Note: the PDK is modified. The flow below ran on ASAP7 with modified .lib files, in which the cells' delays, pin capacitances and power were randomly rescaled. The results are therefore not those of the original ASAP7. The other PDK files (.lef, .gds, wire RC) are unchanged.

`config.mk`:
```
export PLATFORM = asap7
export DESIGN_NAME = stm_transition_scheduler_flat
export DESIGN_NICKNAME = d
export VERILOG_FILES = /design/src/rtl/stm_transition_scheduler_pkg.sv /design/src/rtl/stm_transition_scheduler_if.sv /design/src/rtl/stm_transition_scheduler.sv /design/src/flat_wrapper.sv
export SDC_FILE = /design/constraint.sdc
export NUM_CORES = 1
export LEC_CHECK = 0
export BUFFER_PORTS_ARGS = -buffer_cell BUFx2_ASAP7_75t_R
export CORE_ASPECT_RATIO = 0.5
export CORE_UTILIZATION = 35
export CORNER = WC
export CTS_CLUSTER_DIAMETER = 5
export DETAILED_ROUTE_END_ITERATION = 7
export HOLD_SLACK_MARGIN = 15.0
export PLACE_DENSITY = 0.68
export SLEW_MARGIN = 20
export SYNTH_ARGS = -nofsm -noshare
export SYNTH_HDL_FRONTEND = slang
export SYNTH_SLANG_ARGS = --single-unit
export WC_NLDM_LIB_FILES = /design/modified/asap7sc7p5t_AO_RVT_SS_nldm_211120.lib /design/modified/asap7sc7p5t_INVBUF_RVT_SS_nldm_220122.lib /design/modified/asap7sc7p5t_OA_RVT_SS_nldm_211120.lib /design/modified/asap7sc7p5t_SIMPLE_RVT_SS_nldm_211120.lib /design/modified/asap7sc7p5t_SEQ_RVT_SS_nldm_220123.lib
```
`constraint.sdc`:
```
# times in ps, capacitances in fF
create_clock -name CLK -period 880 [get_ports CLK]
set_input_delay 176 -clock CLK [delete_from_list [all_inputs] [get_ports CLK]]
set_output_delay 176 -clock CLK [all_outputs]
set_load 5 [all_outputs]
```
`src/rtl/stm_transition_scheduler_pkg.sv`:
```
// stm_sched_pkg: shared types and constants for the STM transition scheduler
//   transition_mode_t : how a pending segment change is released
//   sched_state_t     : scheduler FSM states
//   MODE_*            : named mode encodings, REP_INFINITE : repeat-forever count
package stm_sched_pkg;
  typedef enum logic [2:0] {
    TM_IMMEDIATE = 3'd0,
    TM_SYNC_IDX  = 3'd1,
    TM_SYS_TIME  = 3'd2,
    TM_GPIO      = 3'd3
  } transition_mode_t;
  typedef enum logic [1:0] {
    ST_IDLE = 2'd0,
    ST_WAIT = 2'd1,
    ST_FIRE = 2'd2
  } sched_state_t;
  localparam logic [2:0] MODE_IMMEDIATE = 3'd0;
  localparam logic [2:0] MODE_SYNC_IDX = 3'd1;
  localparam logic [2:0] MODE_SYS_TIME = 3'd2;
  localparam logic [2:0] MODE_GPIO = 3'd3;
  localparam logic [31:0] REP_INFINITE = 32'hFFFF_FFFF;
  function automatic logic mode_defined(input logic [2:0] m);
    return m <= MODE_GPIO;
  endfunction
endpackage

```
`src/rtl/stm_transition_scheduler_if.sv`:
```
// stm_transition_scheduler_if: controller/swapchain-side signals of one STM scheduler
//   request : SETTINGS_VALID, REQ_SEGMENT, REQ_REP, TRANSITION_MODE, TRANSITION_VALUE
//   status  : SYS_TIME, GPIO_IN, CUR_SEGMENT, IDX_0/1, CYCLE_0/1
//   result  : UPDATE_SETTINGS, REQ_RD_SEGMENT, REP_0/1, PENDING, DROPPED, MODE_ERR
//   master drives request/status, slave (the scheduler) drives result
interface stm_transition_scheduler_if #(
  parameter int TIME_W = 64,
  parameter int GPIO_N = 4
);
  logic SETTINGS_VALID;
  logic REQ_SEGMENT;
  logic [31:0] REQ_REP;
  logic [2:0] TRANSITION_MODE;
  logic [TIME_W-1:0] TRANSITION_VALUE;
  logic [TIME_W-1:0] SYS_TIME;
  logic [GPIO_N-1:0] GPIO_IN;
  logic CUR_SEGMENT;
  logic [15:0] IDX_0;
  logic [15:0] IDX_1;
  logic [15:0] CYCLE_0;
  logic [15:0] CYCLE_1;
  logic UPDATE_SETTINGS;
  logic REQ_RD_SEGMENT;
  logic [31:0] REP_0;
  logic [31:0] REP_1;
  logic PENDING;
  logic DROPPED;
  logic MODE_ERR;
  modport master (
    output SETTINGS_VALID, REQ_SEGMENT, REQ_REP, TRANSITION_MODE, TRANSITION_VALUE,
    output SYS_TIME, GPIO_IN, CUR_SEGMENT, IDX_0, IDX_1, CYCLE_0, CYCLE_1,
    input  UPDATE_SETTINGS, REQ_RD_SEGMENT, REP_0, REP_1, PENDING, DROPPED, MODE_ERR
  );
  modport slave (
    input  SETTINGS_VALID, REQ_SEGMENT, REQ_REP, TRANSITION_MODE, TRANSITION_VALUE,
    input  SYS_TIME, GPIO_IN, CUR_SEGMENT, IDX_0, IDX_1, CYCLE_0, CYCLE_1,
    output UPDATE_SETTINGS, REQ_RD_SEGMENT, REP_0, REP_1, PENDING, DROPPED, MODE_ERR
  );
endinterface

```
`src/rtl/stm_transition_scheduler.sv`:
```
// stm_transition_scheduler: holds a segment-change request until its transition condition
//   is met, then pulses UPDATE_SETTINGS with stable REQ_RD_SEGMENT/REP_0/REP_1
//   CLK : system clock
//   RST : synchronous reset, active-high
//   bus : stm_transition_scheduler_if.slave (request in, status in, result out)
module stm_transition_scheduler
  import stm_sched_pkg::*;
#(
  parameter int TIME_W = 64,
  parameter int GPIO_N = 4
) (
  input logic CLK,
  input logic RST,
  stm_transition_scheduler_if.slave bus
);
  localparam int SEL_W = GPIO_N > 1 ? $clog2(GPIO_N) : 1;
  sched_state_t state, state_n;
  logic p_seg;
  logic [31:0] p_rep;
  transition_mode_t p_mode;
  logic [TIME_W-1:0] p_val;
  logic [GPIO_N-1:0] gpio_prev;
  logic [SEL_W-1:0] req_sel, sel;
  logic req_ok, accept, cond, fire;
  assign req_sel = bus.TRANSITION_VALUE[SEL_W-1:0];
  assign sel = p_val[SEL_W-1:0];
  always_comb begin
    req_ok = mode_defined(bus.TRANSITION_MODE) &&
             (bus.TRANSITION_MODE != MODE_GPIO || 32'(req_sel) < 32'(GPIO_N));
    accept = bus.SETTINGS_VALID && req_ok;
    cond = p_mode == TM_IMMEDIATE ? 1'b1 :
           p_mode == TM_SYNC_IDX  ? (bus.CUR_SEGMENT ? bus.IDX_1 == bus.CYCLE_1 : bus.IDX_0 == bus.CYCLE_0) :
           p_mode == TM_SYS_TIME  ? bus.SYS_TIME >= p_val :
                                    bus.GPIO_IN[sel] & ~gpio_prev[sel];
    // a request arriving in WAIT replaces the pending one, so the old condition is ignored
    fire = state == ST_WAIT && !accept && cond;
    state_n = accept ? ST_WAIT : fire ? ST_FIRE : state == ST_FIRE ? ST_IDLE : state;
  end
  always_ff @(posedge CLK) begin
    if (RST) state <= ST_IDLE;
    else state <= state_n;
  end
  // edge history runs in every state so a level already high at latch time never fires
  always_ff @(posedge CLK) gpio_prev <= bus.GPIO_IN;
  always_ff @(posedge CLK) begin
    if (RST) begin
      p_seg <= 1'b0;
      p_rep <= REP_INFINITE;
      p_mode <= TM_IMMEDIATE;
      p_val <= '0;
      bus.REQ_RD_SEGMENT <= 1'b0;
      bus.REP_0 <= REP_INFINITE;
      bus.REP_1 <= REP_INFINITE;
      bus.DROPPED <= 1'b0;
      bus.MODE_ERR <= 1'b0;
    end else begin
      bus.DROPPED <= accept && state == ST_WAIT;
      bus.MODE_ERR <= bus.SETTINGS_VALID && !req_ok;
      if (accept) begin
        p_seg <= bus.REQ_SEGMENT;
        p_rep <= bus.REQ_REP;
        p_mode <= transition_mode_t'(bus.TRANSITION_MODE);
        p_val <= bus.TRANSITION_VALUE;
      end
      if (fire) begin
        bus.REQ_RD_SEGMENT <= p_seg;
        if (p_seg) bus.REP_1 <= p_rep;
        else bus.REP_0 <= p_rep;
      end
    end
  end
  assign bus.UPDATE_SETTINGS = state == ST_FIRE;
  assign bus.PENDING = state == ST_WAIT;
endmodule

```
`src/flat_wrapper.sv`:
```
// flat-port wrapper written by rule: the top's interface ports become plain ports
module stm_transition_scheduler_flat import stm_sched_pkg::*;
#(
  parameter int TIME_W = 64,
  parameter int GPIO_N = 4
)
  (CLK, RST, bus_SETTINGS_VALID, bus_REQ_SEGMENT, bus_REQ_REP, bus_TRANSITION_MODE, bus_TRANSITION_VALUE, bus_SYS_TIME, bus_GPIO_IN, bus_CUR_SEGMENT, bus_IDX_0, bus_IDX_1, bus_CYCLE_0, bus_CYCLE_1, bus_UPDATE_SETTINGS, bus_REQ_RD_SEGMENT, bus_REP_0, bus_REP_1, bus_PENDING, bus_DROPPED, bus_MODE_ERR);
  stm_transition_scheduler_if #(.TIME_W(TIME_W), .GPIO_N(GPIO_N)) bus_i ();
  input logic CLK;
  input logic RST;
  input wire logic [$bits(bus_i.SETTINGS_VALID)-1:0] bus_SETTINGS_VALID;
  input wire logic [$bits(bus_i.REQ_SEGMENT)-1:0] bus_REQ_SEGMENT;
  input wire logic [$bits(bus_i.REQ_REP)-1:0] bus_REQ_REP;
  input wire logic [$bits(bus_i.TRANSITION_MODE)-1:0] bus_TRANSITION_MODE;
  input wire logic [$bits(bus_i.TRANSITION_VALUE)-1:0] bus_TRANSITION_VALUE;
  input wire logic [$bits(bus_i.SYS_TIME)-1:0] bus_SYS_TIME;
  input wire logic [$bits(bus_i.GPIO_IN)-1:0] bus_GPIO_IN;
  input wire logic [$bits(bus_i.CUR_SEGMENT)-1:0] bus_CUR_SEGMENT;
  input wire logic [$bits(bus_i.IDX_0)-1:0] bus_IDX_0;
  input wire logic [$bits(bus_i.IDX_1)-1:0] bus_IDX_1;
  input wire logic [$bits(bus_i.CYCLE_0)-1:0] bus_CYCLE_0;
  input wire logic [$bits(bus_i.CYCLE_1)-1:0] bus_CYCLE_1;
  output wire logic [$bits(bus_i.UPDATE_SETTINGS)-1:0] bus_UPDATE_SETTINGS;
  output wire logic [$bits(bus_i.REQ_RD_SEGMENT)-1:0] bus_REQ_RD_SEGMENT;
  output wire logic [$bits(bus_i.REP_0)-1:0] bus_REP_0;
  output wire logic [$bits(bus_i.REP_1)-1:0] bus_REP_1;
  output wire logic [$bits(bus_i.PENDING)-1:0] bus_PENDING;
  output wire logic [$bits(bus_i.DROPPED)-1:0] bus_DROPPED;
  output wire logic [$bits(bus_i.MODE_ERR)-1:0] bus_MODE_ERR;
  assign bus_i.SETTINGS_VALID = bus_SETTINGS_VALID;
  assign bus_i.REQ_SEGMENT = bus_REQ_SEGMENT;
  assign bus_i.REQ_REP = bus_REQ_REP;
  assign bus_i.TRANSITION_MODE = bus_TRANSITION_MODE;
  assign bus_i.TRANSITION_VALUE = bus_TRANSITION_VALUE;
  assign bus_i.SYS_TIME = bus_SYS_TIME;
  assign bus_i.GPIO_IN = bus_GPIO_IN;
  assign bus_i.CUR_SEGMENT = bus_CUR_SEGMENT;
  assign bus_i.IDX_0 = bus_IDX_0;
  assign bus_i.IDX_1 = bus_IDX_1;
  assign bus_i.CYCLE_0 = bus_CYCLE_0;
  assign bus_i.CYCLE_1 = bus_CYCLE_1;
  assign bus_UPDATE_SETTINGS = bus_i.UPDATE_SETTINGS;
  assign bus_REQ_RD_SEGMENT = bus_i.REQ_RD_SEGMENT;
  assign bus_REP_0 = bus_i.REP_0;
  assign bus_REP_1 = bus_i.REP_1;
  assign bus_PENDING = bus_i.PENDING;
  assign bus_DROPPED = bus_i.DROPPED;
  assign bus_MODE_ERR = bus_i.MODE_ERR;
  stm_transition_scheduler #(.TIME_W(TIME_W), .GPIO_N(GPIO_N)) u_core (.CLK(CLK), .RST(RST), .bus(bus_i));
endmodule
```
`asap7_excerpts/config.mk`:
```
# Excerpt of asap7/config.mk
# The design's config.mk overrides what is set with ?=.
export DONT_USE_CELLS          = *x1p*_ASAP7* *xp*_ASAP7*
export DONT_USE_CELLS          += SDF* ICG*
export IO_PLACER_H             ?= M4
export IO_PLACER_V             ?= M5
export MIN_ROUTING_LAYER       ?= M2
export MIN_CLK_ROUTING_LAYER   ?= M4
export MAX_ROUTING_LAYER       ?= M7
```
`asap7_excerpts/tech.lef`:
```
# Excerpt of asap7/lef/asap7_tech_1x_201209.lef
LAYER M1
  TYPE ROUTING ;
  DIRECTION VERTICAL ;
  PITCH 0.036 ;
  WIDTH 0.018 ;
END M1
LAYER M2
  TYPE ROUTING ;
  DIRECTION HORIZONTAL ;
  WIDTH 0.018 ;
  PITCH 0.045 0.036 ;
END M2
LAYER M3
  TYPE ROUTING ;
  DIRECTION VERTICAL ;
  PITCH 0.036 ;
  WIDTH 0.018 ;
END M3
LAYER M4
  TYPE ROUTING ;
  DIRECTION HORIZONTAL ;
  PITCH 0.048 ;
  WIDTH 0.024 ;
END M4
LAYER M5
  TYPE ROUTING ;
  DIRECTION VERTICAL ;
  PITCH 0.048 ;
  WIDTH 0.024 ;
END M5
LAYER M6
  TYPE ROUTING ;
  DIRECTION HORIZONTAL ;
  PITCH 0.064 ;
  WIDTH 0.032 ;
END M6
LAYER M7
  TYPE ROUTING ;
  DIRECTION VERTICAL ;
  PITCH 0.064 ;
  WIDTH 0.032 ;
  TYPE ROUTING ;
  DIRECTION VERTICAL ;
END M7
# Excerpt of asap7/lef/asap7sc7p5t_28_R_1x_220121a.lef
SITE asap7sc7p5t
  CLASS CORE ;
  SIZE 0.054 BY 0.270 ;
END asap7sc7p5t
```
`asap7_excerpts/setRC.tcl`:
```
# Excerpt of asap7/setRC.tcl
# Resistance in kohm and capacitance in fF, per um of wire. Final timing uses extracted values instead.
set_layer_rc -layer M2 -resistance 4.62311E-02 -capacitance 1.84542E-01
set_layer_rc -layer M3 -resistance 3.63251E-02 -capacitance 1.53955E-01
set_layer_rc -layer M4 -resistance 2.03083E-02 -capacitance 1.89434E-01
set_layer_rc -layer M5 -resistance 1.93005E-02 -capacitance 1.71593E-01
set_layer_rc -layer M6 -resistance 1.18619E-02 -capacitance 1.76146E-01
set_layer_rc -layer M7 -resistance 1.25311E-02 -capacitance 1.47030E-01
set_wire_rc -signal -resistance 3.23151E-02 -capacitance 1.73323E-01
set_wire_rc -clock -resistance 5.13971E-02 -capacitance 1.44549E-01
```
`asap7_excerpts/modified/cells.lib`:
```
/* modified .lib: these are not the original PDK's values */
/* Excerpt of the modified library that the flow read. It holds, for a selection of cell families,
   the type with the most instances after synthesis of run 1. Some cells of the worst setup path
   after layout of run 1 are included. Some of that path's arcs have their delay table, with only
   the index points near the path's slews and loads. Of an arc's conditions, only those that set its
   delay on the path are kept. The other tables are samples, cut to their first index points. Units
   and nominal conditions, the same in each file, are given once. Other cells, attributes and tables
   are omitted. */
/* /design/modified/asap7sc7p5t_AO_RVT_SS_nldm_211120.lib (modified) */
library (asap7sc7p5t_AO_RVT_SS_nldm_211120) {
  delay_model : table_lookup;
  capacitive_load_unit (1,ff);
  leakage_power_unit : "1pW";
  time_unit : "1ps";
  voltage_unit : "1V";
  input_threshold_pct_fall : 50;
  input_threshold_pct_rise : 50;
  nom_voltage : 0.63;
  output_threshold_pct_fall : 50;
  output_threshold_pct_rise : 50;
  slew_lower_threshold_pct_fall : 10;
  slew_lower_threshold_pct_rise : 10;
  slew_upper_threshold_pct_fall : 90;
  slew_upper_threshold_pct_rise : 90;
  lu_table_template (delay_template_7x7_x1) {
    variable_1 : input_net_transition;
    variable_2 : total_output_net_capacitance;
  }
  power_lut_template (power_template_7x7_x1) {
    variable_1 : input_transition_time;
    variable_2 : total_output_net_capacitance;
  }
  cell (AO21x2_ASAP7_75t_R) {
    area : 0.10206;
    pin (Y) {
      direction : output;
      function : "(A1 * A2) + (B)";
      timing () {
        related_pin : "A2";
        timing_sense : positive_unate;
        timing_type : combinational;
        cell_fall (delay_template_7x7_x1) {
          index_1 ("20, 40");
          index_2 ("1.44, 2.88");
          values ( \
            "40.2193, 45.5639", \
            "46.4869, 51.8058" \
          );
        }
      }
    }
    pin (A1) {
      direction : input;
      capacitance : 0.54585;
    }
    pin (A2) {
      direction : input;
      capacitance : 0.561467;
    }
    pin (B) {
      direction : input;
      capacitance : 0.562105;
    }
  }
  cell (AO22x1_ASAP7_75t_R) {
    area : 0.13122;
    leakage_power () {
      value : 1676.23;
    }
    pin (Y) {
      direction : output;
      function : "(A1 * A2) + (B1 * B2)";
      internal_power () {
        related_pin : "B2";
        when : "(!A1 * !A2 * B1)";
        rise_power (power_template_7x7_x1) {
          index_1 ("5, 10");
          index_2 ("0.72, 1.44, 2.88");
          values ( \
            "0.0445442, 0.0462058, 0.0476442", \
            "0.0437029, 0.0452627, 0.0467244" \
          );
        }
      }
    }
    pin (A1) {
      direction : input;
      capacitance : 0.36826;
    }
    pin (A2) {
      direction : input;
      capacitance : 0.40352;
    }
    pin (B1) {
      direction : input;
      capacitance : 0.391999;
    }
    pin (B2) {
      direction : input;
      capacitance : 0.419104;
    }
  }
}
/* /design/modified/asap7sc7p5t_INVBUF_RVT_SS_nldm_220122.lib (modified) */
library (asap7sc7p5t_INVBUF_RVT_SS_nldm_211120) {
  lu_table_template (delay_template_7x7_x1) {
    variable_1 : input_net_transition;
    variable_2 : total_output_net_capacitance;
  }
  power_lut_template (power_template_7x7_x1) {
    variable_1 : input_transition_time;
    variable_2 : total_output_net_capacitance;
  }
  cell (BUFx2_ASAP7_75t_R) {
    area : 0.0729;
    leakage_power () {
      value : 2640.26;
    }
    pin (Y) {
      direction : output;
      function : "A";
    }
    pin (A) {
      direction : input;
      capacitance : 0.4052;
    }
  }
  cell (BUFx6f_ASAP7_75t_R) {
    area : 0.1458;
    pin (Y) {
      direction : output;
      function : "A";
      timing () {
        related_pin : "A";
        timing_sense : positive_unate;
        timing_type : combinational;
        cell_fall (delay_template_7x7_x1) {
          index_1 ("10, 20, 40, 80");
          index_2 ("11.52, 23.04, 46.08");
          values ( \
            "43.468, 56.1741, 80.3365", \
            "48.0544, 60.7483, 84.9394", \
            "56.7845, 69.4331, 93.6184", \
            "70.403, 83.3432, 107.543" \
          );
        }
      }
    }
    pin (A) {
      direction : input;
      capacitance : 0.895392;
    }
  }
  cell (INVx1_ASAP7_75t_R) {
    area : 0.04374;
    leakage_power () {
      value : 1110.24;
    }
    pin (Y) {
      direction : output;
      function : "!A";
      timing () {
        related_pin : "A";
        timing_sense : negative_unate;
        timing_type : combinational;
        cell_rise (delay_template_7x7_x1) {
          index_1 ("5, 10, 20");
          index_2 ("0.72, 1.44, 2.88");
          values ( \
            "10.0354, 14.7695, 24.1175", \
            "11.8226, 16.5894, 25.948", \
            "15.3621, 20.2291, 29.6088" \
          );
        }
      }
      internal_power () {
        related_pin : "A";
        rise_power (power_template_7x7_x1) {
          index_1 ("5, 10");
          index_2 ("0.72, 1.44");
          values ( \
            "0.0556095, 0.0564679", \
            "0.0540198, 0.0552434" \
          );
        }
      }
    }
    pin (A) {
      direction : input;
      capacitance : 0.457225;
    }
  }
}
/* /design/modified/asap7sc7p5t_OA_RVT_SS_nldm_211120.lib (modified) */
library (asap7sc7p5t_OA_RVT_SS_nldm_211120) {
  lu_table_template (delay_template_7x7_x1) {
    variable_1 : input_net_transition;
    variable_2 : total_output_net_capacitance;
  }
  cell (OA211x2_ASAP7_75t_R) {
    area : 0.11664;
    leakage_power () {
      value : 3165.06;
    }
    pin (Y) {
      direction : output;
      function : "(A1 * B * C) + (A2 * B * C)";
    }
    pin (A1) {
      direction : input;
      capacitance : 0.547547;
    }
    pin (A2) {
      direction : input;
      capacitance : 0.582498;
    }
    pin (B) {
      direction : input;
      capacitance : 0.44158;
    }
    pin (C) {
      direction : input;
      capacitance : 0.453939;
    }
  }
  cell (OAI21x1_ASAP7_75t_R) {
    area : 0.11664;
    pin (Y) {
      direction : output;
      function : "(!A1 * !A2) + (!B)";
      timing () {
        related_pin : "B";
        timing_sense : negative_unate;
        timing_type : combinational;
        when : "(!A1 * A2)";
        cell_fall (delay_template_7x7_x1) {
          index_1 ("40, 80");
          index_2 ("2.88, 5.76");
          values ( \
            "34.8931, 48.4192", \
            "46.3351, 62.8726" \
          );
        }
      }
    }
    pin (A1) {
      direction : input;
      capacitance : 1.24417;
    }
    pin (A2) {
      direction : input;
      capacitance : 1.05798;
    }
    pin (B) {
      direction : input;
      capacitance : 1.41275;
    }
  }
}
/* /design/modified/asap7sc7p5t_SIMPLE_RVT_SS_nldm_211120.lib (modified) */
library (asap7sc7p5t_SIMPLE_RVT_SS_nldm_211120) {
  lu_table_template (delay_template_7x7_x1) {
    variable_1 : input_net_transition;
    variable_2 : total_output_net_capacitance;
  }
  cell (AND2x2_ASAP7_75t_R) {
    area : 0.08748;
    leakage_power () {
      value : 2642.4;
    }
    pin (Y) {
      direction : output;
      function : "(A * B)";
    }
    pin (A) {
      direction : input;
      capacitance : 0.465396;
    }
    pin (B) {
      direction : input;
      capacitance : 0.510004;
    }
  }
  cell (AND5x2_ASAP7_75t_R) {
    area : 0.2916;
    pin (Y) {
      direction : output;
      function : "(A * B * C * D * E)";
      timing () {
        related_pin : "A";
        timing_sense : positive_unate;
        timing_type : combinational;
        cell_rise (delay_template_7x7_x1) {
          index_1 ("40, 80, 160");
          index_2 ("5.76, 11.52");
          values ( \
            "132.819, 171.849", \
            "150.59, 189.677", \
            "175.231, 214.94" \
          );
        }
      }
    }
    pin (A) {
      direction : input;
      capacitance : 0.968047;
    }
    pin (B) {
      direction : input;
      capacitance : 0.920507;
    }
    pin (C) {
      direction : input;
      capacitance : 0.948808;
    }
    pin (D) {
      direction : input;
      capacitance : 0.917264;
    }
    pin (E) {
      direction : input;
      capacitance : 0.902793;
    }
  }
  cell (MAJx2_ASAP7_75t_R) {
    area : 0.13122;
    leakage_power () {
      value : 4305.04;
    }
    pin (Y) {
      direction : output;
      function : "(A * B) + (A * C) + (B * C)";
      timing () {
        related_pin : "A";
        timing_sense : positive_unate;
        timing_type : combinational;
        cell_rise (delay_template_7x7_x1) {
          index_1 ("5, 10, 20");
          index_2 ("1.44, 2.88, 5.76");
          values ( \
            "57.078, 67.6791, 86.0371", \
            "59.8237, 70.3953, 88.7756", \
            "65.5785, 76.1269, 94.4723" \
          );
        }
      }
    }
    pin (A) {
      direction : input;
      capacitance : 0.450263;
    }
    pin (B) {
      direction : input;
      capacitance : 0.847446;
    }
    pin (C) {
      direction : input;
      capacitance : 0.714923;
    }
  }
  cell (NAND2x1_ASAP7_75t_R) {
    area : 0.08748;
    leakage_power () {
      value : 1489.05;
    }
    pin (Y) {
      direction : output;
      function : "(!A) + (!B)";
      timing () {
        related_pin : "A";
        timing_sense : negative_unate;
        timing_type : combinational;
        cell_rise (delay_template_7x7_x1) {
          index_1 ("5, 10");
          index_2 ("0.72, 1.44, 2.88");
          values ( \
            "18.8702, 24.8537, 36.5686", \
            "20.943, 26.9779, 38.7414" \
          );
        }
      }
    }
    pin (A) {
      direction : input;
      capacitance : 0.897152;
    }
    pin (B) {
      direction : input;
      capacitance : 0.896711;
    }
  }
  cell (NOR2x1_ASAP7_75t_R) {
    area : 0.08748;
    leakage_power () {
      value : 2556.28;
    }
    pin (Y) {
      direction : output;
      function : "(!A * !B)";
      timing () {
        related_pin : "A";
        timing_sense : negative_unate;
        timing_type : combinational;
        cell_rise (delay_template_7x7_x1) {
          index_1 ("5, 10, 20");
          index_2 ("0.72, 1.44, 2.88");
          values ( \
            "18.5465, 24.7311, 36.9654", \
            "20.7171, 26.9477, 39.2322", \
            "24.4749, 30.752, 43.1113" \
          );
        }
      }
    }
    pin (A) {
      direction : input;
      capacitance : 0.817978;
    }
    pin (B) {
      direction : input;
      capacitance : 0.831419;
    }
  }
  cell (OR2x2_ASAP7_75t_R) {
    area : 0.08748;
    leakage_power () {
      value : 2193.59;
    }
    pin (Y) {
      direction : output;
      function : "(A) + (B)";
      timing () {
        related_pin : "B";
        timing_sense : positive_unate;
        timing_type : combinational;
        cell_fall (delay_template_7x7_x1) {
          index_1 ("40, 80");
          index_2 ("1.44, 2.88");
          values ( \
            "76.1112, 84.8872", \
            "92.8341, 102.003" \
          );
        }
      }
    }
    pin (A) {
      direction : input;
      capacitance : 0.430461;
    }
    pin (B) {
      direction : input;
      capacitance : 0.443007;
    }
  }
  cell (XOR2x1_ASAP7_75t_R) {
    area : 0.17496;
    pin (Y) {
      direction : output;
      function : "(A * !B) + (!A * B)";
      timing () {
        related_pin : "B";
        timing_sense : positive_unate;
        timing_type : combinational;
        when : "!A";
        cell_rise (delay_template_7x7_x1) {
          index_1 ("80, 160");
          index_2 ("0.72, 1.44");
          values ( \
            "81.7052, 90.5913", \
            "102.459, 111.429" \
          );
        }
      }
    }
    pin (A) {
      direction : input;
      capacitance : 1.15422;
    }
    pin (B) {
      direction : input;
      capacitance : 1.16052;
    }
  }
  cell (XOR2x2_ASAP7_75t_R) {
    area : 0.16038;
    leakage_power () {
      value : 4344.82;
    }
    pin (Y) {
      direction : output;
      function : "(A * !B) + (!A * B)";
    }
    pin (A) {
      direction : input;
      capacitance : 0.694749;
    }
    pin (B) {
      direction : input;
      capacitance : 0.738948;
    }
  }
}
/* /design/modified/asap7sc7p5t_SEQ_RVT_SS_nldm_220123.lib (modified) */
library (asap7sc7p5t_SEQ_RVT_SS_nldm_220123) {
  lu_table_template (delay_template_7x7) {
    variable_1 : input_net_transition;
    variable_2 : total_output_net_capacitance;
  }
  power_lut_template (passive_power_template_7x1) {
    variable_1 : input_transition_time;
  }
  cell (DFFHQNx1_ASAP7_75t_R) {
    area : 0.2916;
    leakage_power () {
      value : 3620.48;
    }
    pin (QN) {
      direction : output;
      function : "IQN";
      timing () {
        related_pin : "CLK";
        timing_sense : non_unate;
        timing_type : rising_edge;
        cell_rise (delay_template_7x7) {
          index_1 ("20, 40");
          index_2 ("1.44, 2.88");
          values ( \
            "135.319, 155.966", \
            "146.536, 167.183" \
          );
        }
      }
    }
    pin (CLK) {
      direction : input;
      capacitance : 0.433239;
      internal_power () {
        when : "(!D * !QN)";
        fall_power (passive_power_template_7x1) {
          index_1 ("5, 10");
          values ( \
            "0.406172, 0.404279" \
          );
        }
      }
    }
    pin (D) {
      direction : input;
      capacitance : 0.508984;
    }
    ff (IQN,IQNN) {
      clocked_on : "CLK";
      next_state : "!D";
    }
  }
}
```
The following results are with the modified .lib, not the original.
* Word-level counts from Yosys, hierarchy flattened *
Cells that the tools add are included.
W data, S select, Z words.

storage, ports and cells
  register bits = 173
  memories = 0
  output and inout port bits = 69
  ROM bits = 0
  bits in writable memories = 0
  word-level logic and storage cells = 48
  latch bits = 0
  input bits = 236

operators by class
  reduce and logical (&&, ||, !) cells = 13
  shifts and indexed selects = 0
  divide/modulo/power cells = 0
  $add $sub $neg = 0
  mux-type cells = 11
  $lt $le $gt $ge = 3
  multipliers = 0
  equal/unequal tests = 6
  bitwise logic cells = 3

operators with widths
  cell                  number
  $ge A64 B64 Y1        1
  $eq A16 B16 Y1        2
  $mux W1               7
  $logic_and A1 B1 Y1   5
  $bmux W1 S2           2
  $mux W2               2
  $reduce_and A2 Y1     2
  $eq A3 B1 Y1 const B  1
  $eq A3 B2 Y1 const B  1
  $le A3 B2 Y1 const B  1
  $logic_not A3 Y1      1
  $lt A2 B3 Y1 const B  1
  $reduce_bool A3 Y1    1
  $eq A2 B1 Y1 const B  1
  $eq A2 B2 Y1 const B  1
  $logic_not A1 Y1      2
  $not A1 Y1            2
  $reduce_bool A2 Y1    1
  $reduce_or A2 Y1      1
  $and A1 B1 Y1         1

* Longest topological paths before layout *
Gate-level depths: netlist of run 1.

  depth in word-level cells = 10
  gate-level depth with buffers = 12
  depth with buffers taken out = 9

* Least setup slack after synthesis of run 1 *
OpenSTA, ideal clock, no wires.

  path kind = reg-to-reg
  from = reg u_core.p_val[55]
  to = reg u_core.bus.REP_0[10] (netlist name)
  data arrival time = 944.0 ps
  cell stages (with the launch flop) = 13
  data required time = 833.5 ps
  buffers on the path = 3
  slack = -110.5 ps
  cell sequence = DFFHQNx1 -> XOR2x1 -> AND4x2 -> AND5x2 -> AND5x1 -> AND3x1 -> OAI21x1 -> AO211x2 -> BUFx12f -> BUFx12f -> BUFx12f -> NAND2x1 -> AO21x2

between the ends
  cells in the longest elaborated chain, start to end = 6

ends and longest elaborated chain
  element                      RTL line                        source
  start, declared              stm_transition_scheduler.sv:21  logic [TIME_W-1:0] p_val;
  start signal, assigned       stm_transition_scheduler.sv:63  p_val <= bus.TRANSITION_VALUE;
  $ge A64 B64 Y1               stm_transition_scheduler.sv:33  p_mode == TM_SYS_TIME ? bus.SYS_TIME >= p_val :
  $mux W1                      stm_transition_scheduler.sv:33
  $mux W1                      stm_transition_scheduler.sv:32  p_mode == TM_SYNC_IDX ? (bus.CUR_SEGMENT ? bus.IDX_1 == bus.CYCLE_1 : bus.IDX_0 == bus.CYCLE_0) :
  $mux W1                      stm_transition_scheduler.sv:31  cond = p_mode == TM_IMMEDIATE ? 1'b1 :
  $logic_and A1 B1 Y1          stm_transition_scheduler.sv:36  fire = state == ST_WAIT && !accept && cond;
  $reduce_and A2 Y1 (no line)  n/a

Every way passes these cells.
A chain may end at the register's enable or synchronous reset.

* Worst setup path in the final report of run 1 *
  from = reg u_core.p_val[54]
  to = reg u_core.bus.REP_0[8] (netlist name)

between the ends
  cells in the longest elaborated chain, start to end = 6

ends and longest elaborated chain
  element                      RTL line
  $ge A64 B64 Y1               stm_transition_scheduler.sv:33
  $mux W1                      stm_transition_scheduler.sv:33
  $mux W1                      stm_transition_scheduler.sv:32
  $mux W1                      stm_transition_scheduler.sv:31
  $logic_and A1 B1 Y1          stm_transition_scheduler.sv:36
  $reduce_and A2 Y1 (no line)  n/a

Every way passes these cells.

* The excerpt's cells in the synthesized netlist of run 1 *
cells by type
  library cell                   number  area of all instances (um2)
  INVx1                          215     9.404
  DFFHQNx1                       173     50.447
  AO22x1                         77      10.104
  NAND2x1                        70      6.124
  OR2x2                          67      5.861
  XOR2x2                         37      5.934
  AO21x2                         30      3.062
  BUFx2                          30      2.187
  OA211x2                        23      2.683
  AND2x2                         21      1.837
  MAJx2                          10      1.312
  BUFx6f                         5       0.729
  NOR2x1                         5       0.437
  XOR2x1                         4       0.700
  OAI21x1                        2       0.233
  AND5x2                         1       0.292
  types not in the excerpt (23)  195     24.684
  total                          965     126.030

* Slew, load and delay along the final worst setup path of run 1 *
Extracted parasitics: loads include the wires, and delays are computed at the effective capacitance, not at the whole load.

launch
  path kind = reg-to-reg
  clock arrival at the launching flip-flop = 138.8 ps

arc by arc
  library cell  arc        edge in and out  input wire delay (ps)  input transition (ps)  fanout  output load (fF)  arc delay (ps)  output arrival (ps)
  DFFHQNx1      CLK -> QN  rise -> rise     0.0                    26.9                   3       2.56              155.1           293.9
  XOR2x1        B -> Y     rise -> rise     0.3                    90.5                   2       1.28              91.4            385.5
  AND4x2        D -> Y     rise -> rise     0.1                    75.2                   2       1.79              124.2           509.8
  AND5x2        A -> Y     rise -> rise     0.3                    55.7                   2       1.51              110.9           621.0
  AND5x1        B -> Y     rise -> rise     0.2                    49.5                   1       0.72              121.2           742.4
  AND3x1        B -> Y     rise -> rise     0.1                    48.7                   1       1.47              94.2            836.7
  OAI21x1       B -> Y     rise -> fall     0.1                    58.3                   3       3.32              42.1            878.9
  AO211x2       A1 -> Y    fall -> fall     0.7                    50.6                   4       3.64              52.2            931.8
  BUFx6f        A -> Y     fall -> fall     0.5                    29.2                   21      17.53             54.1            986.5
  OR2x2         B -> Y     fall -> fall     9.2                    59.0                   1       0.86              80.4            1076.1
  AO21x2        A2 -> Y    fall -> fall     0.1                    26.5                   1       0.72              39.6            1115.7

end of the path
  data arrival time = 1115.8 ps
  data required time = 1006.6 ps
  slack = -109.2 ps

The following results are with the modified .lib, not the original.
==> reports/metrics.yaml, run 1 <==
sta:
  setup_repair_after_global_routing_missed_its_margin: "true"
  min_setup_slack_post_route_ps: -109
  maximum_clock_skew_at_final_layout_ps: 11.1
  worst_pin_slew_ps: 219
  slew_headroom_pct: 31.6
  max_clock_freq_mhz: 1010
  finalHoldViolations: 0
  min_period_over_period_pct: 112
  timing.hold.ws_ps: 38.8
  finalSetupTns_ps: -6786
  finalSetupViolCount: 67
  fin_crit_period_ps: 989
  timing_max_transition_violations_final: 0
critical_path:
  cp_bufs_invs: 1
  endpoint_kind: "flip-flop"
  crit_cells: 10
  arrival_time_at_the_worst_endpoint_ps: 1116
  r2r_cells: 10
  path_delay_family: "simple AND/OR/NAND/NOR gates"
  timing.critical_path.from: "u_core.p_val[54]$_SDFFE_PP0P_"
  max_stage_delay_ps: 155
  crit_type: "flip-flop to flip-flop"
  cell_by_cell_trace_of_the_critical_path: "XOR2x1, AND4x2, AND5x2, AND5x1, AND3x1, OAI21x1, AO211x2, BUFx6f, OR2x2, AO21x2"
  r2r-end: "u_core.bus.REP_0[8]$_SDFFE_PP1P_"
  critPathMaxFanout: 21
  rrSetupSlack_ps: -109
  critPathRequiredTime_ps: 1007
  cpMaxStageDelayCell: "DFFHQNx1_ASAP7_75t_R"
  r2r-start: "u_core.p_val[54]$_SDFFE_PP0P_"
  end_of_the_critical_path: "u_core.bus.REP_0[8]$_SDFFE_PP1P_"
  crit_path_start_kind: "flip-flop"
drt:
  drtPass1Iterations: 4
  detail_route.wirelength_mm: 3.19
  route.detailed.drc: 0
  first_iter_violations: 141
  wl_cell_um: 2.18
  routed-via-count: 9614
  vias_per_cell: 6.55
  ant_nets: 0
place:
  hpwlAfterDp_mm: 2.54
  numPortBuffers: 304
  dp_slack_ps: -168
  routability_congestion_estimate: 0.612
  dpl.cell_count: 1421
synthesis:
  combinational_family_with_the_most_area_after_synthesis: "compound AO/OA/AOI/OAI gates"
  synth_seq_area_share_pct: 40.0
  synthesis.nets: 1201
  netlist.area_leader.share_pct: 40.0
  synth_flop_cell: "DFFHQNx1_ASAP7_75t_R"
  synth-warning-count: 1
  synth_compound_gate_area_share_pct: 23.8
  synth_area_um2: 126
  synth_seq_cells: 173
  yosysUniqueCellTypes: 39
  synth_area_per_cell_um2: 0.131
  post_synth_inst_count: 965
  yosys.area.top_type: "DFFHQNx1_ASAP7_75t_R"
  synth_area_leaders: "DFFHQNx1_ASAP7_75t_R 40%, AO22x1_ASAP7_75t_R 8.0%, INVx1_ASAP7_75t_R 7.5%"
  synth_simple_gate_area_share_pct: 15.1
  xor_xnor_share_of_the_synthesized_area_pct: 9.08
  synth_adder_area_share_pct: 1.04
  ys_async_sr_fraction_pct: 0
  leading_cell_type_by_number_of_instances_after_synthesis: "INVx1_ASAP7_75t_R"
  synth.cells.most_frequent: "215 x INVx1_ASAP7_75t_R, 173 x DFFHQNx1_ASAP7_75t_R, 77 x AO22x1_ASAP7_75t_R, 70 x NAND2x1_ASAP7_75t_R, 67 x OR2x2_ASAP7_75t_R"
die:
  io_pins: 305
  row_count: 49
  effective_utilization_at_floorplan_pct: 35.6
  die_width_um: 28.8
  floorplan.die.height_um: 15.4
  core_um2: 354
  die_area_um2: 445
clock_tree:
  clkLatencyLatePin_ps: 139
  path_clk_slew_ps: 27
  ctsHtreeMaxLevel: 4
  tritoncts_clock_tree: "done"
  clock-sinks: 173
  quantity_of_hold_fixing_buffers_added_after_cts: 0
  numCtsBuffers: 17
  clock-root-buffer: "BUFx8_ASAP7_75t_R"
  max-clock-path-buffers: 2
status:
  violations: "setup timing"
  status: "complete, but fails checks"
flow_run:
  cap_viol_max_count: 0
final_layout:
  drive_gt1_share_pct: 50.9
  finish.utilization_pct: 47.5
  num-nets-final: 1567
  finalNonFillerCells: 1467
  synthesis_to_finish_area_growth_pct: 33.5
  num_antenna_cells: 0
global_route:
  grt_overflow_total: 0
  largest_net_degree_at_the_start_of_global_routing: 54
  grt_util_all_layers_pct: 8.60
  grt_first_pass_wirelength_mm: 4.88
  via_count_of_the_first_global_routing_pass: 10100
min_path:
  holdCritPathClass: "primary input to flip-flop"
power:
  leakage_uw: 2.73
  worst_ir_drop_vdd_mv: 1.06
  power.density_cell_area_nw_per_um2: 2530
-- state kept, by name, indices dropped and copies added, names as in the netlist --
name / count
u_core.p_mode: 3
u_core.state: 2
u_core.p_seg: 1
u_core.bus.REP_1: 32
u_core.bus.REP_0: 32
u_core.gpio_prev: 4
u_core.p_rep: 32
u_core.bus.MODE_ERR: 1
u_core.bus.REQ_RD_SEGMENT: 1
u_core.bus.DROPPED: 1
u_core.p_val: 64
-- what timing repair did --
item | CTS | global route
endpoints found under the setup margin | 67 | 67
gates cloned | 2 | 3
resized for setup | 10 | 10
pin swaps | 4 | 1
setup buffers | 4 | 3
-- through the flow --
stage                     total power [uW]  instance area (um^2)
final                                  426                   168
after global routing                   439                   168
after CTS                              427                   166
after detailed placement               240                   156
after global placement                 240                   156
after floorplan                        217                   128
-- kinds of logic after synthesis --
group | count (synthesis)
buffers and inverters | 257
AO/OA/AOI/OAI | 245
AND/OR/NAND/NOR | 209
flip-flops | 173
XOR/XNOR | 71
adder cells (fa/ha/maj) | 10
-- power breakdown --
| group | internal, uW | switching (uW) | leakage, uW |
|---|---|---|---|
| combinational | 30.7 | 28.5 | 1.89 |
| sequential | 172 | 4.28 | 0.607 |
| clock | 105 | 83.3 | 0.234 |
| total | 308 | 116 | 2.73 |
-- worst min path at each step --
stage	from	to	slack [ps]	cells after the start
global placement	u_core.p_rep[28]$_SDFFE_PP1P_	u_core.p_rep[28]$_SDFFE_PP1P_	123	1
global route	bus_GPIO_IN[2]	u_core.gpio_prev[2]$_DFF_P_	29	1
floorplan	u_core.p_rep[0]$_SDFFE_PP1P_	u_core.p_rep[0]$_SDFFE_PP1P_	119	1
CTS	bus_GPIO_IN[2]	u_core.gpio_prev[2]$_DFF_P_	33	1
detailed placement	u_core.p_rep[7]$_SDFFE_PP1P_	u_core.p_rep[7]$_SDFFE_PP1P_	122	1
finish	bus_GPIO_IN[2]	u_core.gpio_prev[2]$_DFF_P_	39	1
-- layer usage --
| metal | GRT usage [%] | vias to the layer above | wire length, um |
|---|---|---|---|
| M7 | 0 | - | 0 |
| M6 | 0 | 0 | 0 |
| M3 | 17.6 | 513 | 1550 |
| M4 | 2.26 | 315 | 194 |
| M2 | 15.7 | 4906 | 1030 |
| M1 | - | 3880 | - |
| M5 | 6.66 | 0 | 409 |
-- layout by cell type, fill, tap and decap left out, types with 2 or more instances in the layout --
master,n
OA211x2_ASAP7_75t_R,23
AO22x1_ASAP7_75t_R,77
XOR2x2_ASAP7_75t_R,37
INVx1_ASAP7_75t_R,215
MAJx2_ASAP7_75t_R,10
XNOR2x2_ASAP7_75t_R,30
NAND2x2_ASAP7_75t_R,30
AOI22x1_ASAP7_75t_R,37
OA21x2_ASAP7_75t_R,5
AND3x1_ASAP7_75t_R,15
AO221x1_ASAP7_75t_R,9
OR4x1_ASAP7_75t_R,2
OA22x2_ASAP7_75t_R,2
DFFHQNx1_ASAP7_75t_R,173
BUFx3_ASAP7_75t_R,66
OAI21x1_ASAP7_75t_R,2
NOR2x1_ASAP7_75t_R,5
AND4x1_ASAP7_75t_R,12
OR3x1_ASAP7_75t_R,4
BUFx12f_ASAP7_75t_R,12
BUFx16f_ASAP7_75t_R,16
CKINVDCx5p33_ASAP7_75t_R,3
OR5x1_ASAP7_75t_R,2
CKINVDCx8_ASAP7_75t_R,3
XOR2x1_ASAP7_75t_R,4
AO21x2_ASAP7_75t_R,31
BUFx2_ASAP7_75t_R,303
BUFx6f_ASAP7_75t_R,9
NAND2x1_ASAP7_75t_R,40
AND5x1_ASAP7_75t_R,8
AO211x2_ASAP7_75t_R,3
OR2x2_ASAP7_75t_R,67
CKINVDCx10_ASAP7_75t_R,2
AND2x2_ASAP7_75t_R,21
AO21x1_ASAP7_75t_R,42
INVx8_ASAP7_75t_R,2
AOI21x1_ASAP7_75t_R,9
-- area by class of cell --
type | instances | area, um^2
tap | 123 | 3.59
clock inverter | 13 | 3.51
timing repair buffer | 389 | 31.9
fill | 1685 | 186
sequential | 173 | 50.4
inverter | 215 | 9.40
clock buffer | 19 | 5.83
multi-input combinational | 535 | 63.5
Power figures use the tool's default switching activity.
==> run 2: changes to the inputs <==
- ABC_AREA: not set -> 0
- CAP_MARGIN: not set -> 20
- SKIP_LAST_GASP: not set -> 1
The following results are with the modified .lib, not the original.
==> run 2 against run 1 <==
  * The flow still finishes with violations (setup timing)
  * Via count is essentially flat
  * Power is essentially flat
  * Core utilization is the same
  * Combinational power is essentially flat
  * First-iteration DRC count shrank 0.71%
  * Clock-buffer cell count is the same
  * Register-to-register slack is essentially flat
  * Global-route usage is the same
  * Setup slack is essentially flat
  * Critical path depth is the same
==> reports/metrics.yaml, run 2 (same netlist as run 1, synthesis figures left out) <==
critical_path:
  arrival_time_at_the_worst_endpoint_ps: 1116  # about the same
  cpMaxStageDelayCell: "DFFHQNx1_ASAP7_75t_R"
  max_stage_delay_ps: 155  # about the same
  endpoint_kind: "flip-flop"
  cell_by_cell_trace_of_the_critical_path: "XOR2x1, AND4x2, AND5x2, AND5x1, AND3x1, OAI21x1, AO211x2, BUFx6f, OR2x2, AO21x2"
  crit_type: "flip-flop to flip-flop"
  crit_path_start_kind: "flip-flop"
  critPathMaxFanout: 21  # unchanged
  critPathRequiredTime_ps: 1007  # about the same
global_route:
  grt_first_pass_wirelength_mm: 4.88  # unchanged
  grt_use_m2_pct: 15.7  # unchanged
  via_count_of_the_first_global_routing_pass: 10100  # unchanged
  global_route.usage.m3_pct: 17.6  # unchanged
  grt_overflow_total: 0  # unchanged
  globalRoute.busiestLayer: "M3"
  grt_util_all_layers_pct: 8.60  # unchanged
  largest_net_degree_at_the_start_of_global_routing: 54  # unchanged
  m4_use_gr_pct: 2.26  # unchanged
final_layout:
  finish.utilization_pct: 47.5  # unchanged
  post-route-cell-area_um2: 168  # unchanged
  commonest_non_fill_non_tap_cells_in_the_layout: "303 x BUFx2_ASAP7_75t_R, 215 x INVx1_ASAP7_75t_R, 173 x DFFHQNx1_ASAP7_75t_R"
  largest_register_ffs: 64  # unchanged
  num-nets-final: 1567  # unchanged
  num_antenna_cells: 0  # unchanged
  synthesis_to_finish_area_growth_pct: 33.5  # unchanged
  drive_gt1_share_pct: 50.9  # unchanged
  filler_cell_count: 1685  # unchanged
  mostFrequentLayoutCell: "BUFx2_ASAP7_75t_R"
  registers.top_by_ff_count: "u_core.p_val"
sta:
  finalHoldViolations: 0  # unchanged
  fin_crit_period_ps: 989  # -0.00600 ps
  maximum_clock_skew_at_final_layout_ps: 11.1  # unchanged
  max_clock_freq_mhz: 1010  # about the same
  timing_max_transition_violations_final: 0  # unchanged
  min_period_over_period_pct: 112  # about the same
  slew_headroom_pct: 31.6  # unchanged
  worst_pin_slew_ps: 219  # +0.0000305 ps
  finalSetupViolCount: 67  # unchanged
  setup_repair_after_global_routing_missed_its_margin: "true"
  min_setup_slack_post_route_ps: -109  # +0.00600 ps
power:
  internal-power_uw: 308  # unchanged
  power.share.switching_pct: 27.2  # about the same
  leakage_uw: 2.73  # unchanged
  power_share_of_the_sequential_group_pct: 41.4  # about the same
  share_comb_of_total_power_pct: 14.3  # about the same
  netSwitchingPower_uw: 116  # about the same
  power.density_cell_area_nw_per_um2: 2530  # about the same
  clock_network_fraction_of_total_power_pct: 44.3  # about the same
  worst_ir_drop_vdd_mv: 1.06  # about the same
place:
  hpwlAfterDp_mm: 2.54  # unchanged
  dp_slack_ps: -168  # unchanged
  placement_stage_cell_area_um2: 156  # unchanged
  routability_congestion_estimate: 0.612  # unchanged
  numPortBuffers: 304  # unchanged
clock_tree:
  max-clock-path-buffers: 2  # unchanged
  clkLatencyLatePin_ps: 139  # about the same
  numCtsBuffers: 17  # unchanged
  clock-root-buffer: "BUFx8_ASAP7_75t_R"
  path_clk_slew_ps: 27  # about the same
  quantity_of_hold_fixing_buffers_added_after_cts: 0  # unchanged
  ctsHtreeMaxLevel: 4  # unchanged
  clock-sinks: 173  # unchanged
  tritoncts_clock_tree: "done"
drt:
  vias_per_cell: 6.55  # about the same
  route.detailed.drc: 0  # unchanged
  routed-via-count: 9616  # +0.021%
  wl_cell_um: 2.18  # unchanged
  first_iter_violations: 140  # -0.71%
  ant_nets: 0  # unchanged
  drtPass1Iterations: 4  # unchanged
  detail_route.wirelength_mm: 3.19  # unchanged
status:
  violations: "setup timing"
  status: "complete, but fails checks"
die:
  effective_utilization_at_floorplan_pct: 35.6  # unchanged
  io_pins: 305  # unchanged
  floorplan.die.height_um: 15.4  # unchanged
  core_um2: 354  # unchanged
  die_width_um: 28.8  # unchanged
  row_count: 49  # unchanged
  die_area_um2: 445  # unchanged
min_path:
  holdCritPathClass: "primary input to flip-flop"
flow_run:
  cap_viol_max_count: 0  # unchanged
## run 2: critical path, delay by kind of cell, from the launching register on
| kind | cells | cell delay, ps |
|---|---|---|
| simple gates | 5 | 531 |
| xor+xnor | 1 | 91 |
| buf+inv | 1 | 54 |
| flops | 1 | 155 |
| compound gates | 3 | 134 |
## run 2: path summary, 6_finish.rpt
| path | from | to | slack (ps) | cells after the start |
|---|---|---|---|---|
| worst min-delay path | bus_GPIO_IN[2] | u_core.gpio_prev[2]$_DFF_P_ | 39 | 1 |
| worst min register to register | u_core.p_rep[5]$_SDFFE_PP1P_ | u_core.p_rep[5]$_SDFFE_PP1P_ | 123 | 1 |
| worst max-delay path | u_core.p_val[54]$_SDFFE_PP0P_ | u_core.bus.REP_0[8]$_SDFFE_PP1P_ | -109 | 10 |
| worst max register to register | u_core.p_val[54]$_SDFFE_PP0P_ | u_core.bus.REP_0[8]$_SDFFE_PP1P_ | -109 | 10 |
## run 2: timing repair
item,4_1_cts,5_1_grt
endpoints found under the setup margin,67,67
gates resized for setup,10,10
cloned,2,3
pin swaps,4,1
setup buffers,4,3
## run 2: through the flow
step                      instances  hold slack (ps)  TNS [ps]  power, uW
final                          1467             38.8     -6785        426
after global routing           1467             29.1     -8402        439
after CTS                      1459             32.9     -6287        427
after detailed placement       1421              122    -10426        240
after global placement         1421              123     -9910        240
after floorplan                 965              119     -5908        217
## run 2: layer usage
metal	share of wire, %	wire length (um)
M7	0	0
M6	0	0
M5	13	409
M4	6.1	194
M3	49	1560
M2	32	1030
## run 2: layout make-up
cell class	instances	area, um^2	share of cell area, %
multi-input cells	535	63.5	37.8
flip-flops and latches	173	50.4	30.0
repair buffers	389	31.9	19.0
inverters	215	9.40	5.59
clock buffers	19	5.83	3.47
well taps	123	3.59	2.13
clock inverters	13	3.51	2.09
## run 2: power groups by stage
stage	registers (uW)	clock network [uW]	logic, uW
2_1_floorplan	182	0	35.5
3_3_place_gp	182	0	57.4
3_5_place_dp	182	0	58.3
4_1_cts	177	191	59.1
5_1_grt	177	198	64.3
6_report	177	189	61.0
==> run 3: changes to the inputs <==
- CORE_ASPECT_RATIO: 0.5 -> not set
The following results are with the modified .lib, not the original.
==> run 3 against run 2 <==
  * The flow still finishes with violations (setup timing)
  * Core utilization is 0.16 points lower
  * Fmax is 0.25% higher
  * First-iteration DRC count is 24% lower
  * Register-to-register slack better by 2 ps
  * Die area is 1.0% lower
  * Combinational power is 1% lower
==> reports/metrics.yaml, run 3 (same netlist as run 1, synthesis figures left out) <==
drt:
  route.detailed.drc: 0  # unchanged
  wl_m4_um: 346  # +78%
  highest_layer: "M5"
  first_iter_violations: 106  # -24%
  wl_m2_mm: 1.12  # +8.7%
  detail_route.wirelength_mm: 2.96  # -7.2%
  m3_length_mm: 1.31  # -16%
  wl_cell_um: 1.98  # -8.8%
  routed-via-count: 9358  # -2.7%
  ant_nets: 0  # unchanged
  vias_per_cell: 6.27  # -4.4%
  drtPass1Iterations: 3  # -1
final_layout:
  mostFrequentLayoutCell: "BUFx2_ASAP7_75t_R"
  registers.top_by_ff_count: "u_core.p_val"
  drive_gt1_share_pct: 51.3  # +0.40 points
  num-nets-final: 1578  # +0.70%
  synthesis_to_finish_area_growth_pct: 32.2
  num_antenna_cells: 0  # unchanged
  largest_register_ffs: 64  # unchanged
  commonest_non_fill_non_tap_cells_in_the_layout: "307 x BUFx2_ASAP7_75t_R, 215 x INVx1_ASAP7_75t_R, 173 x DFFHQNx1_ASAP7_75t_R"
status:
  violations: "setup timing"
  status: "complete, but fails checks"
die:
  floorplan.die.height_um: 21.0  # +36%
  row_count: 69  # +41%
  io_pins: 305  # unchanged
  core_um2: 352  # -0.63%
  die_area_um2: 440  # -1.0%
  die_width_um: 21.0  # -27%
  effective_utilization_at_floorplan_pct: 35.8  # +0.23 points
critical_path:
  r2r-end: "u_core.bus.REQ_RD_SEGMENT$_SDFFE_PP0P_"
  crit_path_start_kind: "flip-flop"
  r2r-start: "u_core.p_val[63]$_SDFFE_PP0P_"
  arrival_time_at_the_worst_endpoint_ps: 1106  # -10 ps
  crit_type: "flip-flop to flip-flop"
  critPathMaxFanout: 4  # -81%
  critPathRequiredTime_ps: 999  # -7 ps
  endpoint_kind: "flip-flop"
  rrSetupSlack_ps: -107  # +2 ps
  r2r_cells: 10  # unchanged
place:
  routability_congestion_estimate: 0.566  # -7.4%
  dp_slack_ps: -171  # -2.90 ps
  hpwlAfterDp_mm: 2.34  # -7.8%
  numPortBuffers: 304  # unchanged
sta:
  timing.hold.ws_ps: 33.5  # -5.36 ps
  min_period_over_period_pct: 112  # -0.28 points
  timing_max_transition_violations_final: 0  # unchanged
  maximum_clock_skew_at_final_layout_ps: 10.6  # -0.553 ps
  fin_crit_period_ps: 987  # -2.47 ps
  finalHoldViolations: 0  # unchanged
  slew_headroom_pct: 27.0  # -4.6 points
  finalSetupViolCount: 67  # unchanged
  max_clock_freq_mhz: 1010  # +0.25%
  setup_repair_after_global_routing_missed_its_margin: "true"
  worst_pin_slew_ps: 234  # +14.7 ps
  min_setup_slack_post_route_ps: -107  # +2.47 ps
clock_tree:
  tritoncts_clock_tree: "done"
  clock-sinks: 173  # unchanged
  numCtsBuffers: 17  # unchanged
  path_clk_slew_ps: 36  # +9 ps
  clock-root-buffer: "BUFx4_ASAP7_75t_R"
  clkLatencyLatePin_ps: 158  # +19 ps
  ctsHtreeMaxLevel: 4  # unchanged
  max-clock-path-buffers: 2  # unchanged
power:
  leakage_uw: 2.66  # -2.7%
  power.density_cell_area_nw_per_um2: 2260  # -11%
  worst_ir_drop_vdd_mv: 1.13  # +6.6%
global_route:
  largest_net_degree_at_the_start_of_global_routing: 66  # +22%
  grt_overflow_total: 0  # unchanged
  via_count_of_the_first_global_routing_pass: 9549  # -5.1%
  grt_first_pass_wirelength_mm: 4.65  # -4.6%
  grt_util_all_layers_pct: 8.34  # -0.26 points
flow_run:
  cap_viol_max_count: 0  # unchanged
min_path:
  holdPathEnd: "u_core.p_rep[25]$_SDFFE_PP1P_"
  holdCritPathClass: "primary input to flip-flop"
  instance_count_along_the_most_critical_hold_path: 3  # +2
  worstHoldStart: "bus_REQ_REP[25]"
==> run 3: metal layers <==
layer  up-vias  GRT usage [%]
M1        3906              -
M2        4743           17.6
M3         532           15.6
M4         177           4.53
M5           0           3.43
M6           0              0
M7           -              0
==> run 3: cell type report <==
class                   count  area [um^2]
repair buffers            399         32.4
clock inverters            14         2.92
fillers                  1825          186
clock buffers              18         3.63
multi-input cells         536         63.8
inverters                 215         9.40
flip-flops and latches    173         50.4
well taps                 138         4.02
==> run 3: worst max-delay path by stage <==
stage                                             endpoint                          start  depth (start not counted)  slack [ps]
finish              u_core.bus.REQ_RD_SEGMENT$_SDFFE_PP0P_  u_core.p_val[63]$_SDFFE_PP0P_                         10        -107
global route             u_core.bus.REP_0[14]$_SDFFE_PP1P_  u_core.p_val[63]$_SDFFE_PP0P_                         10        -139
CTS                 u_core.bus.REQ_RD_SEGMENT$_SDFFE_PP0P_  u_core.p_val[63]$_SDFFE_PP0P_                         10        -114
detailed placement       u_core.bus.REP_1[23]$_SDFFE_PP1P_               bus_SYS_TIME[63]                         11        -171
global placement         u_core.bus.REP_1[26]$_SDFFE_PP1P_               bus_SYS_TIME[63]                         11        -154
floorplan                u_core.bus.REP_0[10]$_SDFFE_PP1P_  u_core.p_val[55]$_SDFFE_PP0P_                         12         -97
==> run 3: per-stage QoR <==
stage / utilization [%] / area [um^2] / instances / power [uW] / setup TNS, ps
floorplan: - / 128 / 965 / 217 / -5908
detailed placement: 44.8 / 158 / 1451 / 241 / -10325
CTS: 47.3 / 167 / 1492 / 380 / -6964
global placement: 44.8 / 158 / 1451 / 241 / -9228
global route: 47.3 / 167 / 1493 / 390 / -8618
finish: 47.3 / 167 / 1493 / 377 / -6451
==> run 3: where the power goes <==
group          total, uW  switching [uW]  internal [uW]
clock                141            74.9           65.9
combinational       60.1            27.6           30.6
sequential           176            4.18            171
total                377             107            267
==> run 3: worst max-delay path: stages (launching register included) <==
cell	delay, ps
DFFHQNx1_ASAP7_75t_R	147
XOR2x2_ASAP7_75t_R	119
AND4x1_ASAP7_75t_R	102
AND4x1_ASAP7_75t_R	106
AND5x1_ASAP7_75t_R	126
AND3x1_ASAP7_75t_R	95
OAI21x1_ASAP7_75t_R	53
BUFx3_ASAP7_75t_R	55
AO21x2_ASAP7_75t_R	46
NAND2x1_ASAP7_75t_R	23
AND3x1_ASAP7_75t_R	76
==> run 3: timing repair <==
| item | 4_1_cts | 5_1_grt |
|---|---|---|
| gates resized for setup | 20 | 0 |
| endpoints found under the setup margin | 67 | 67 |
| pin swaps | 7 | 2 |
| setup buffers | 1 | 1 |
| hold endpoints to repair | 4 | 0 |
| cloned | 4 | 0 |
| hold buffers | 4 | 0 |
